[config.mk]
export PLATFORM = ihp-sg13g2
export DESIGN_NAME = booth4_share_arb
export DESIGN_NICKNAME = d
export VERILOG_FILES = /design/src/rtl/booth4_pkg.sv /design/src/rtl/rr_arbiter.sv /design/src/rtl/booth4_share_arb.sv
export SDC_FILE = /design/constraint.sdc
export NUM_CORES = 1
export LEC_CHECK = 0
export BUFFER_PORTS_ARGS = -buffer_cell sg13g2_buf_1
export CORE_MARGIN = 20
export CORE_UTILIZATION = 54
export DETAILED_ROUTE_END_ITERATION = 12
export PLACE_DENSITY = 0.9
export SLEW_MARGIN = 20
export SYNTH_ARGS = -nofsm -noshare
export SYNTH_HDL_FRONTEND = slang
export SYNTH_SLANG_ARGS = --single-unit
[constraint.sdc]
create_clock -name clk -period 3.4 [get_ports clk]
set_input_delay 0 -clock clk [delete_from_list [all_inputs] [get_ports clk]]
set_output_delay 0 -clock clk [all_outputs]
set_load 0.1 [all_outputs]
[src/rtl/booth4_pkg.sv]
// rtl/booth4_pkg.sv - shared types and default sizing for the Booth radix-4 share arbiter
package booth4_pkg;

    localparam int DEF_W       = 8;
    localparam int DEF_N_REQ   = 4;
    localparam int DEF_TIMEOUT = 64;

    typedef enum logic [1:0] {
        IDLE  = 2'd0,
        ISSUE = 2'd1,
        WAIT  = 2'd2,
        RESP  = 2'd3
    } arb_state_t;

endpackage

[src/rtl/rr_arbiter.sv]
// rtl/rr_arbiter.sv - combinational round-robin grant picker, pointer kept by the caller
module rr_arbiter #(
    parameter int N  = 4,
    parameter int IW = $clog2(N)
) (
    input  logic [N-1:0]  req,
    input  logic [IW-1:0] last,
    output logic [N-1:0]  gnt,
    output logic [IW-1:0] gnt_idx
);

    logic          found;
    logic [IW-1:0] idx;

    // scan last+1, last+2, ... modulo N and take the first pending request
    always_comb begin
        gnt     = '0;
        gnt_idx = '0;
        found   = 1'b0;
        idx     = '0;
        for (int k = 1; k <= N; k++) begin
            idx = IW'((int'(last) + k) % N);
            if (!found && req[idx]) begin
                found        = 1'b1;
                gnt[idx]     = 1'b1;
                gnt_idx      = idx;
            end
        end
    end

endmodule

[src/rtl/booth4_share_arb.sv]
// rtl/booth4_share_arb.sv - round-robin sharing of one Booth radix-4 multiplier among N requesters
module booth4_share_arb
    import booth4_pkg::*;
#(
    parameter int N_REQ   = DEF_N_REQ,
    parameter int W       = DEF_W,
    parameter int TIMEOUT = DEF_TIMEOUT
) (
    input  logic               clk,
    input  logic               rst_n,
    input  logic [N_REQ-1:0]   req_valid,
    input  logic [N_REQ*W-1:0] req_m,
    input  logic [N_REQ*W-1:0] req_q,
    output logic [N_REQ-1:0]   req_ready,
    output logic [N_REQ-1:0]   rsp_valid,
    input  logic [N_REQ-1:0]   rsp_ready,
    output logic [2*W-1:0]     rsp_p,
    output logic               rsp_err,
    output logic               mul_start,
    output logic [W-1:0]       mul_m,
    output logic [W-1:0]       mul_q,
    input  logic [W-1:0]       mul_dout,
    input  logic               mul_oa,
    input  logic               mul_oq,
    input  logic               mul_stop,
    output logic               mul_flush
);

    localparam int IW  = $clog2(N_REQ);
    localparam int WDW = $clog2(TIMEOUT + 1);

    arb_state_t       state, state_nxt;
    logic [IW-1:0]    last;
    logic [IW-1:0]    gidx;
    logic [IW-1:0]    gnt_idx;
    logic [N_REQ-1:0] gnt;
    logic [N_REQ-1:0] gidx_oh;
    logic             seen_a, seen_q;
    logic [WDW-1:0]   wd;
    logic             any_req, wd_expired, rsp_done, good_stop;

    rr_arbiter #(.N(N_REQ), .IW(IW)) u_arb (
        .req     (req_valid),
        .last    (last),
        .gnt     (gnt),
        .gnt_idx (gnt_idx)
    );

    assign any_req    = |gnt;
    assign gidx_oh    = N_REQ'(1) << gidx;
    // mul_stop in the same cycle beats the watchdog
    assign wd_expired = (state == WAIT) && (wd == WDW'(TIMEOUT)) && !mul_stop;
    assign rsp_done   = (state == RESP) && |(rsp_ready & gidx_oh);
    // a half arriving together with mul_stop still counts as seen
    assign good_stop  = (seen_a | mul_oa) & (seen_q | mul_oq);

    // state register
    always_ff @(posedge clk or negedge rst_n) begin
        if (!rst_n) begin
            state <= IDLE;
        end else begin
            state <= state_nxt;
        end
    end

    // next state and per-state strobes
    always_comb begin
        state_nxt = state;
        req_ready = '0;
        rsp_valid = '0;
        mul_start = 1'b0;
        mul_flush = 1'b0;
        case (state)
            IDLE: begin
                if (any_req) state_nxt = ISSUE;
            end
            ISSUE: begin
                req_ready = gidx_oh;
                mul_start = 1'b1;
                state_nxt = WAIT;
            end
            WAIT: begin
                if (mul_stop) begin
                    state_nxt = RESP;
                end else if (wd_expired) begin
                    mul_flush = 1'b1;
                    state_nxt = RESP;
                end
            end
            RESP: begin
                rsp_valid = gidx_oh;
                if (rsp_done) state_nxt = IDLE;
            end
            default: state_nxt = IDLE;
        endcase
    end

    // grant pointer, operand latch, product assembly and watchdog
    always_ff @(posedge clk or negedge rst_n) begin
        if (!rst_n) begin
            last    <= IW'(N_REQ - 1);
            gidx    <= '0;
            mul_m   <= '0;
            mul_q   <= '0;
            rsp_p   <= '0;
            rsp_err <= 1'b0;
            seen_a  <= 1'b0;
            seen_q  <= 1'b0;
            wd      <= '0;
        end else begin
            case (state)
                IDLE: begin
                    if (any_req) begin
                        last  <= gnt_idx;
                        gidx  <= gnt_idx;
                        mul_m <= req_m[gnt_idx*W +: W];
                        mul_q <= req_q[gnt_idx*W +: W];
                    end
                end
                ISSUE: begin
                    wd      <= '0;
                    seen_a  <= 1'b0;
                    seen_q  <= 1'b0;
                    rsp_p   <= '0;
                    rsp_err <= 1'b0;
                end
                WAIT: begin
                    if (wd != WDW'(TIMEOUT)) wd <= wd + 1'b1;
                    if (mul_oa) begin
                        rsp_p[2*W-1:W] <= mul_dout;
                        seen_a         <= 1'b1;
                    end
                    if (mul_oq) begin
                        rsp_p[W-1:0] <= mul_dout;
                        seen_q       <= 1'b1;
                    end
                    if ((mul_stop && !good_stop) || wd_expired) begin
                        rsp_p   <= '0;
                        rsp_err <= 1'b1;
                    end
                end
                default: ;
            endcase
        end
    end

endmodule
## After elaboration in Yosys (flattened, before gate mapping)

Cells that the tools add are included.

| cells by class | value |
|---|---|
| $add $sub $neg | 5 |
| magnitude comparators | 8 |
| equal/unequal tests | 14 |
| shift-type cells | 3 |
| mux-type cells | 50 |
| bitwise logic cells | 7 |
| reductions and logical operators | 29 |

Operator list:

| kind | count |
|---|---|
| $shiftx A32 B6 Y8 | 2 |
| $pmux W16 S2 | 1 |
| $mux W4 | 6 |
| $mux W1 | 18 |
| $mux W16 | 1 |
| $mux W2 | 8 |
| $mux W8 | 2 |
| $pmux W7 S2 | 1 |
| $reduce_and A2 Y1 | 7 |
| $lt A2 B3 Y1 const B | 4 |
| $or A4 B4 Y4 | 3 |
| $logic_and A1 B1 Y1 | 11 |
| $bmux W1 S2 | 4 |
| $demux W1 S2 | 4 |
| $ge A2 B1 Y1 const B | 4 |
| $ne A2 B2 Y1 const B | 4 |
| $pmux W2 S4 | 1 |
| $reduce_or A4 Y1 | 2 |
| $add A7 B1 Y7 const B | 1 |
| $eq A7 B7 Y1 const B | 1 |
| $mux W7 | 1 |
| $ne A7 B7 Y1 const B | 1 |
| $ne A3 B2 Y1 const B | 2 |
| $pmux W1 S2 | 3 |
| 15 further kinds | 24 |

| storage, ports and cells | value |
|---|---|
| register bits after elaboration | 48 |
| bits of input ports | 85 |
| output and inout port bits | 43 |

## Logic depth before layout (Yosys ltp)

Gate-level depths: netlist (run 1).

| depth | value |
|---|---|
| depth in word-level cells | 16 |
| mapped depth | 8 |
| gate-level depth less buffers | 6 |

## Modules after synthesis

Synthesis (run 1) repeated with hierarchy kept, for this count alone.

| second synthesis, totals | value |
|---|---|
| cell total of the unflattened synthesis | 292 |
| area, all modules | 5185.4 um^2 |

Modules (own cells, without submodules):

| module | instances | cells each | area an instance (um^2) |
|---|---|---|---|
| booth4_share_arb | 1 | 255 | 4855.2 |
| rr_arbiter | 1 | 37 | 330.2 |

## Least setup slack after synthesis (run 1)

OpenSTA, ideal clock, no wires.

| timing path | value |
|---|---|
| kind | flip-flop to output port |
| start | register state[0] |
| end | output rsp_valid[0] |
| arrival time | 1.348 ns |
| setup slack | 2.052 ns |
| stages on the path, launching flop included | 4 |
| cells stage by stage | dfrbpq_1 > buf_2 > nand2_1 > nor3_1 |

| on the way | value |
|---|---|
| cells in the longest elaborated chain, start to end | 2 |

RTL lines:

| element | RTL line | text |
|---|---|---|
| from (decl) | booth4_share_arb.sv:32 | `arb_state_t state, state_nxt;` |
| from (signal assigned) | booth4_share_arb.sv:62 | `state <= state_nxt;` |
| $eq A2 B2 Y1 | booth4_share_arb.sv:73 | `case (state)` |
| $mux W4 | booth4_share_arb.sv:73 |  |
| to (decl) | booth4_share_arb.sv:15 | `output logic [N_REQ-1:0] rsp_valid,` |

No other way between the ends.

## Final worst setup path (run 1)

| timing path | value |
|---|---|
| start | register last[1] |
| end | register mul_q[4] |

| on the way | value |
|---|---|
| cells in the longest elaborated chain, start to end | 15 |
| elaborated cells between the ends (all ways) | 55 |
| classes of those cells | 4 x add/sub; 8 x order compare; 1 x shift; 27 x mux; 3 x bitwise; 12 x reduce/logical |

RTL lines:

| element | RTL line | text |
|---|---|---|
| from (decl) | booth4_share_arb.sv:33 | `logic [IW-1:0] last;` |
| from (signal assigned) | booth4_share_arb.sv:101 | `last <= IW'(N_REQ - 1);` |
| from (signal assigned) | booth4_share_arb.sv:114 | `last <= gnt_idx;` |
| branches (longest 15 deep; another with $add A2 B1 Y2) | n/a |  |
| to (signal assigned) | booth4_share_arb.sv:117 | `mul_q <= req_q[gnt_idx*W +: W];` |
| to (decl) | booth4_share_arb.sv:21 | `output logic [W-1:0] mul_q,` |

Several ways; the timed one is not identified. The select of a mux whose other input is x is not followed.
A chain may end at the register's enable or synchronous reset.

==> results of run 1 <==
==> cell usage in the layout (no fill, tap or decap), types with 7 or more instances in the layout <==
cell type        n
buf_4            9
dfrbpq_1        48
o21ai_1         34
nor2_1          14
mux2_1          31
nand2b_1         7
inv_1            7
nor2b_1         23
buf_1          161
nand2_1         61
nor3_1           9
dlygate4sd3_1    8
a21oi_1         27
a22oi_1         19
==> worst max path at each step <==
stage,startpoint,endpoint,slack [ps],cells past startpoint
detailed placement,last[1]$_DFFE_PN1P_,mul_q[4]$_DFFE_PN0P_,1610,9
finish,last[1]$_DFFE_PN1P_,mul_q[4]$_DFFE_PN0P_,1570,9
global route,last[1]$_DFFE_PN1P_,mul_q[4]$_DFFE_PN0P_,1470,9
global placement,last[1]$_DFFE_PN1P_,mul_m[3]$_DFFE_PN0P_,1770,9
floorplan,state[0]$_DFFE_PN0P_,rsp_valid[0],2050,3
CTS,last[1]$_DFFE_PN1P_,mul_q[4]$_DFFE_PN0P_,1590,9
==> kinds of logic (layout without fill, tap and decap cells) <==
family	count (synthesis)	count (layout)
muxes	34	34
and+or+nand+nor	131	131
DFF	48	48
buffers and inverters	28	185
AOI/OAI and AO/OA	84	84
==> routing by layer <==
layer / part of all wire, % / track usage, % / up-vias
Metal5: 0 / 0 / -
Metal4: 3.1 / 0.1962 / 0
Metal1: - / - / 1479
Metal2: 50 / 22.93 / 1333
Metal3: 46 / 14.08 / 83
==> critical path, cell delays in order, from the launching register on <==
cell and delay (ps):
dfrbpq_1 250, nand3b_1 120, nand4_1 140, o21ai_1 180, buf_1 210, buf_1 180
buf_1 250, mux2_1 210, a22oi_1 100, nand2_1 70
==> synthesized netlist by cell type (4+ instances only) <==
library cell and n:
a21oi_1 27, a22oi_1 19, buf_1 10, buf_2 4
buf_4 4, dfrbpq_1 48, inv_1 7, mux2_1 31
nand2_1 61, nand2b_1 7, nor2_1 14, nor2b_1 23
nor3_1 9, o21ai_1 34
==> power groups by stage <==
stage	registers, µW	logic, µW	clock network (µW)
6_report	1210	1420	212
5_1_grt	1230	1500	236
4_1_cts	1210	1420	221
3_5_place_dp	1220	1410	0
3_3_place_gp	1200	1380	0
2_1_floorplan	1750	623	0
==> state kept, by name (all words and copies together), names as in the netlist <==
signal   count
gidx         2
last         2
mul_m        8
mul_q        8
rsp_err      1
rsp_p       16
seen_a       1
seen_q       1
state        2
wd           7
==> metrics by stage <==
step                      cells  instance area (µm²)
final                       482                 6356
after global placement      465                 6095
after detailed placement    465                 6095
after floorplan             325                 5164
after CTS                   482                 6356
after global routing        482                 6356
==> final cells by class <==
type / instances / share of cell area (%)
clock buffer: 9 / 2.055
inverter: 7 / 0.5995
multi-input combinational: 249 / 39.91
sequential: 48 / 37.00
timing repair buffer: 169 / 20.44
==> timing repair <==
item | 4_1_cts | 5_1_grt
gates resized for setup | 0 | 0
hold buffers | 8 | 0
setup buffers | 0 | 0
hold endpoints to repair | 12 | 0
==> summary.txt, run 1 <==
STA
  • Setup TNS: 0 ps
  • Tcrit/Tclk final: 53.77%
  • Worst-Margin Slew: 451.4 ps
  • Min Tclk post-route: 1828 ps
  • Final Hold Viols: 0
  • Pins over their fanout limit: 0
  • Max Slew Vio Count: 0
  • Worst Skew: 4.591 ps
  • Final worst slack: 1572 ps
  • RSZ-0062 raised after global routing: no
  • Peak Freq: 547.0 MHz
  • Final setup fails: 0
  • Slew Limit Headroom: 82.00%
  • Hold slack: 24.66 ps

Clocking
  • Root buffer cell: buf_4
  • Clk sinks: 48
  • CTS tree: done
  • Clk Latency, worst-skew pair: 230 ps
  • # H-tree levels: 3
  • CTS buffer count: 9
  • Clock-pin slew on the worst setup and hold paths: 40 ps
  • Clock Path Buffers: 2

Yosys
  • Synth area leaders: dfrbpq_1 (46%), mux2_1 (11%), nand2_1 (8.6%), o21ai_1 (6.0%), a21oi_1 (4.7%)
  • Seq/Total Area, Yosys: 45.54%
  • Syn Area/Cell: 15.89 µm²
  • Netlist cell types: 28
  • Share of the synthesized area in the top cell type: 45.54%
  • Post-synthesis mux area share: 12.41%
  • Warnings from Yosys: 1
  • Simple-Gate Fraction of Synth Area: 20.98%
  • Main synth FF type: dfrbpq_1
  • Post-synthesis compound-gate area fraction: 15.73%
  • Flops & latches, synth: 48
  • XOR/XNOR Fraction of Synth Area: 0%
  • Area leader, netlist: dfrbpq_1
  • Syn_nets: 410
  • Synth Instances: 325
  • Syn Std Cell Area: 5164 µm²
  • Main combinational cell family by area after synthesis: simple AND/OR/NAND/NOR gates

Floorplan
  • I/O Pins: 128
  • Core footprint: 9208 µm²
  • Die height: 137.8 µm
  • Die area: 18,990 µm²
  • Die X: 137.8 µm
  • # rows: 25
  • Initial Utilization: 56.08%
  • Tap cells: 0

Drt
  • Final WL: 12,620 µm
  • DRT iter0 DRCs: 243
  • Detail Route Metal4 WL: 385 µm
  • Post-route ant nets: 0
  • WL Metal2: 6366 µm
  • Wirelength per Cell: 26.18 µm
  • Drt first pass iters: 4
  • DR WL Metal3: 5868 µm
  • # DRC: 0
  • Vias: 2,895
  • Vias per cell: 6.006

Place
  • IO Port Bufs: 127
  • GP Congestion: 0.6379
  • Setup WS pre-CTS: 1609 ps
  • Hpwl dp: 10,540 µm

Finish
  • Diode count: 0
  • Fill cells: 427
  • Final core occ: 69.02%
  • Area occupied by multi-input gates: 2537 µm²
  • Nets: 569
  • Layout area overhead: 23.08%
  • Layout cell share with drive strength beyond 1: 3.320%
  • Seq. cell area: 2351 µm²

Setup path
  • CP Launch Type: flip-flop
  • RR Endpoint: mul_q[4]$_DFFE_PN0P_
  • CP arrival: 1940 ps
  • Crit end category: flip-flop
  • Crit path kind: reg -> reg
  • R2r worst-path depth: 9
  • Internal reg-to-reg setup slack: 1570 ps
  • Critical-path maximum fanout: 8
  • RR Startpoint: last[1]$_DFFE_PN1P_
  • Critical Path RT: 3510 ps

Power and ir drop
  • Share of power burned in registers: 42.6%
  • Net Sw Power: 1277 µW
  • Pwr per Cell Area: 446.0 nW/µm²
  • Comb power frac: 49.9%
  • Total power: 2834 µW
  • Net Sw Frac: 45.07%
  • Leak: 0.2190 µW
  • Clk network pwr share: 7.5%
  • Peak supply drop: 0.006419 V
  • Internal power: 1557 µW

Status
  • Status: finished, final reports clean

GRT
  • Initial antenna violation count: 0
  • GRT Overall Usage: 9.027%
  • Pin count of the biggest net entering global routing: 9
  • Grt total ovfl: 0
  • First-pass GRT wire length: 19,250 µm
  • Vias in the first global route: 2,822

Min path
  • Hold Crit Depth: 3
  • Hold EP: rsp_p[3]$_DFFE_PN0P_
  • Hold Crit Start: mul_dout[3]
  • HP Class: in -> reg

Run
  • Maxcap violations: 0
Power figures use the tool's default switching activity.
==> run 2: changes to the inputs <==
- CORE_UTILIZATION: 54 -> 50
- PLACE_DENSITY: 0.9 -> 0.85
- clock period: 3.4 -> 1.7 ns (I/O delays scaled with it)
==> summary.txt, run 2 (synthesis gave the netlist of run 1 again) <==
Status
  • Status: finished, final reports clean

Run
  • Maxcap violations: 0

Drt
  • Drt first pass iters: 4
  • DRT iter0 DRCs: 198
  • # DRC: 0
  • Post-route ant nets: 0
  • Vias per cell: 5.872
  • Wirelength per Cell: 25.97 µm
  • Final WL: 12,390 µm
  • Vias: 2,801

Finish
  • Max FFs per register: 16
  • Top flop regs: rsp_p (16), mul_m (8), mul_q (8)
  • Layout area overhead: 21.82%
  • Nets: 564
  • Commonest non-fill, non-tap cell in the layout: buf_1
  • Reg with most FFs: rsp_p
  • Most frequent cells in the layout: buf_1 (156), nand2_1 (61), dfrbpq_1 (48)
  • Finished Layout Cells: 477
  • Layout cell share with drive strength beyond 1: 4.193%
  • Diode count: 0

STA
  • Min Tclk post-route: 1417 ps
  • RSZ-0062 raised after global routing: no
  • Setup TNS: 0 ps
  • Worst-Margin Slew: 449.6 ps
  • Peak Freq: 705.9 MHz
  • Worst Skew: 6.164 ps
  • Final Hold Viols: 0
  • Tcrit/Tclk final: 83.34%
  • Max Slew Vio Count: 0
  • Slew Limit Headroom: 82.07%
  • Final setup fails: 0
  • Pins over their fanout limit: 0

Clocking
  • CTS tree: done
  • Clock-pin slew on the worst setup and hold paths: 50 ps
  • Root buffer cell: buf_4
  • CTS buffer count: 9
  • Clk sinks: 48
  • # H-tree levels: 3
  • Cts repair resizes: 0
  • Clock Path Buffers: 2
  • Clk Latency, worst-skew pair: 220 ps

Setup path
  • Critical Path RT: 1810 ps
  • Crit end category: flip-flop
  • CP arrival: 1530 ps
  • CP Launch Type: flip-flop
  • Crit path kind: reg -> reg
  • Critical-path maximum fanout: 8

Place
  • IO Port Bufs: 127
  • GP Congestion: 0.6362
  • Placed Cells: 464
  • Hpwl dp: 10,500 µm

Floorplan
  • I/O Pins: 128
  • Tap cells: 0
  • Core footprint: 9954 µm²
  • Die height: 141.6 µm
  • Die area: 20,060 µm²
  • # rows: 26
  • Initial Utilization: 51.88%
  • Die X: 141.6 µm

Power and ir drop
  • Peak supply drop: 0.008914 V
  • Pwr per Cell Area: 899.4 nW/µm²
  • Leak: 0.2634 µW

GRT
  • Grt total ovfl: 0
  • Vias in the first global route: 2,755
  • Initial antenna violation count: 0
  • First-pass GRT wire length: 18,610 µm
  • Pin count of the biggest net entering global routing: 9
  • GRT Overall Usage: 8.371%

Min path
  • HP Class: in -> reg
[run 2: cell types whose count changed in the layout (fill, tap and decap cells not counted), sizes merged]
| cell | previous run | this run |
|---|---|---|
| buf | 170 | 169 |
| dlygate4sd3 | 8 | 4 |
[run 2: area by class of cell]
type | instances | area [µm²]
Inverter | 7 | 38.10
Multi-Input combinational cell | 249 | 2537
Sequential cell | 48 | 2351
Timing Repair Buffer | 164 | 1234
Fill cell | 508 | 3663
Clock buffer | 9 | 130.6
[run 2: through the flow]
step | total power (µW) | util [%] | setup WS (ps) | cell area [µm²] | hold WS (ps)
floorplan | 4750 | - | 352.2 | 5164 | 97.01
global placement | 5171 | 61.23 | 390.0 | 6095 | 222.9
detailed placement | 5248 | 61.23 | 315.0 | 6095 | 230.0
CTS | 5678 | 63.20 | 292.6 | 6291 | 0.8342
global route | 5910 | 63.20 | 177.3 | 6291 | 11.69
finish | 5658 | 63.20 | 283.3 | 6291 | 5.109
[run 2: worst paths after layout]
check / startpoint / end / slack (ps) / cells after the start
setup / recovery: last[1]$_DFFE_PN1P_ / mul_m[0]$_DFFE_PN0P_ / 280 / 8
hold / removal: mul_dout[2] / rsp_p[10]$_DFFE_PN0P_ / 5 / 3
setup reg to reg: last[1]$_DFFE_PN1P_ / mul_m[0]$_DFFE_PN0P_ / 280 / 8
hold reg to reg: mul_m[6]$_DFFE_PN0P_ / mul_m[6]$_DFFE_PN0P_ / 280 / 2
max in group asynchronous: rst_n / rsp_p[0]$_DFFE_PN0P_ / 1060 / 3
min in group asynchronous: rst_n / gidx[1]$_DFFE_PN0P_ / 120 / 1
[run 2: per-layer routing]
layer | vias up | track usage (%) | routed length [µm]
Metal5 | - | 0 | 0
Metal4 | 0 | 0 | 303
Metal3 | 71 | 13.49 | 5963
Metal2 | 1264 | 20.89 | 6124
Metal1 | 1466 | - | -
[run 2: power by group]
part | internal (µW) | total, µW | switching, µW
clock | 195 | 427 | 232
combinational | 733 | 2820 | 2080
sequential | 2180 | 2410 | 231
[run 2: worst max-delay path: stages (launching register included)]
cell	delay (ps)
dfrbpq_1	250
nand3b_1	110
nand4_1	110
o21ai_1	90
buf_2	170
buf_1	200
mux2_1	210
a22oi_1	90
nand2_1	70
[run 2: what timing repair did]
item,4_1_cts,5_1_grt
hold buffers,4,0
endpoints found under the hold margin,5,0
setup buffers,0,0
==> run 3: changes to the inputs <==
- clock period: 1.7 -> 1.4 ns (I/O delays scaled with it)
==> summary.txt, run 3 (synthesis gave the netlist of run 1 again) <==
STA
  • Worst-Margin Slew: 447.9 ps
  • Final Hold Viols: 0
  • Slew Limit Headroom: 82.14%
  • RSZ-0062 raised after global routing: no
  • Final setup fails: 0
  • Max Slew Vio Count: 0
  • Peak Freq: 760.3 MHz
  • Setup TNS: 0 ps
  • Tcrit/Tclk final: 93.95%
  • Pins over their fanout limit: 0
  • Min Tclk post-route: 1315 ps
  • Worst Skew: 8.519 ps
  • Hold slack: 15.20 ps

Status
  • Status: finished, final reports clean

Place
  • Placed Cells: 472
  • Hpwl dp: 10,570 µm
  • GP Congestion: 0.6543
  • IO Port Bufs: 127
  • Placed inst area: 6211 µm²

Clocking
  • Root buffer cell: buf_4
  • # H-tree levels: 3
  • Clock-pin slew on the worst setup and hold paths: 50 ps
  • Clock Path Buffers: 2
  • Clk Latency, worst-skew pair: 220 ps
  • CTS tree: done
  • Clk sinks: 48
  • CTS buffer count: 9

Setup path
  • Crit-path leading delay family: simple AND/OR/NAND/NOR gates
  • Critical Path RT: 1500 ps
  • CP Launch Type: flip-flop
  • Slowest stage delay, CP: 220 ps
  • RR Startpoint: last[1]$_DFFE_PN1P_
  • CP arrival: 1410 ps
  • Crit path buf inv count: 2
  • R2r worst-path depth: 8
  • Crit path kind: reg -> reg
  • Internal reg-to-reg setup slack: 80 ps
  • Instance count on the critical path: 8
  • RR Endpoint: mul_m[1]$_DFFE_PN0P_
  • Critical-path maximum fanout: 7
  • Crit end category: flip-flop
  • Critical-path cell list: nand3b_1, nand4_1, o21ai_1, buf_4, buf_2, mux2_1, a22oi_1, nand2_1
  • Slowest library cell on the worst path: dfrbpq_2

Drt
  • # DRC: 0
  • Drt first pass iters: 4
  • Final WL: 12,570 µm
  • Vias: 2,866
  • Vias per cell: 5.885
  • Wirelength per Cell: 25.80 µm
  • DRT iter0 DRCs: 175
  • DR WL Metal3: 5953 µm
  • Post-route ant nets: 0
  • Top sig layer: Metal4
  • Detail Route Metal4 WL: 380 µm
  • WL Metal2: 6232 µm

Min path
  • Hold Crit Depth: 3
  • Hold EP: rsp_p[7]$_DFFE_PN0P_
  • Hold Crit Start: mul_dout[7]
  • HP Class: in -> reg

Finish
  • Reg with most FFs: rsp_p
  • Layout area overhead: 24.60%
  • Final core occ: 64.64%
  • Commonest non-fill, non-tap cell in the layout: buf_1
  • Top flop regs: rsp_p (16), mul_m (8), mul_q (8)
  • Max FFs per register: 16
  • Design area: 6434 µm²
  • Finished Layout Cells: 487
  • Diode count: 0
  • Nets: 574
  • Layout cell share with drive strength beyond 1: 6.982%
  • Fill cells: 500
  • Most frequent cells in the layout: buf_1 (154), nand2_1 (61), dfrbpq_1 (47)

Floorplan
  • Tap cells: 0
  • Die area: 20,060 µm²
  • Initial Utilization: 51.88%
  • Core footprint: 9954 µm²
  • Die X: 141.6 µm
  • I/O Pins: 128
  • Die height: 141.6 µm
  • # rows: 26

GRT
  • Vias in the first global route: 2,728
  • Initial antenna violation count: 0
  • First-pass GRT wire length: 18,530 µm
  • GRT Overall Usage: 8.253%
  • Pin count of the biggest net entering global routing: 9
  • Grt total ovfl: 0

Power and ir drop
  • Peak supply drop: 0.01158 V
  • Leak: 0.2598 µW
  • Pwr per Cell Area: 1084 nW/µm²

Run
  • Maxcap violations: 0
[run 3: where the power goes]
| part | switching (µW) | total, µW | internal (µW) |
|---|---|---|---|
| clock network | 278 | 515 | 237 |
| logic | 2550 | 3530 | 980 |
| registers | 278 | 2930 | 2650 |
| total | 3110 | 6980 | 3870 |
[run 3: through the flow]
stage / power [µW] / worst slack (ps)
after floorplan: 5768 / 52.21
after global placement: 6347 / 155.5
after detailed placement: 6438 / 22.69
after CTS: 6973 / 15.64
after global routing: 7278 / 1.571
final: 6976 / 84.72
[run 3: timing repair]
item / CTS / global route
hold endpoints to repair: 2 / 2
hold buffers: 2 / 1
gates resized for setup: 0 / 3
gates cloned: 0 / 0
setup buffers: 1 / 2
pin swaps: 0 / 1
setup endpoints to repair: 1 / 14
[run 3: final cells by class]
type	instances	area, µm²	share of cell area (%)
clock buffer	9	130.6	2.030
inverter	7	38.10	0.5922
multi-input combinational	249	2537	39.42
sequential	48	2353	36.58
timing repair buffer	174	1375	21.38
[run 3: worst max path at each step]
stage / from / to / slack, ps
2_1_floorplan: state[0]$_DFFE_PN0P_ / rsp_valid[0] / 50
3_3_place_gp: last[1]$_DFFE_PN1P_ / mul_m[4]$_DFFE_PN0P_ / 160
3_5_place_dp: last[1]$_DFFE_PN1P_ / mul_m[1]$_DFFE_PN0P_ / 20
4_1_cts: last[1]$_DFFE_PN1P_ / mul_m[4]$_DFFE_PN0P_ / 20
5_1_grt: last[1]$_DFFE_PN1P_ / mul_m[1]$_DFFE_PN0P_ / 2
6_report: last[1]$_DFFE_PN1P_ / mul_m[1]$_DFFE_PN0P_ / 80
[run 3: per-layer routing]
metal   global-route usage, %  vias up
Metal1                      -     1488
Metal2                  20.59     1298
Metal3                  13.31       80
Metal5                      0        -
Metal4                      0        0
[run 3: worst min-delay path, cell delays in order]
cell	delay, ps
buf_1	70
a21oi_1	80
o21ai_1	50
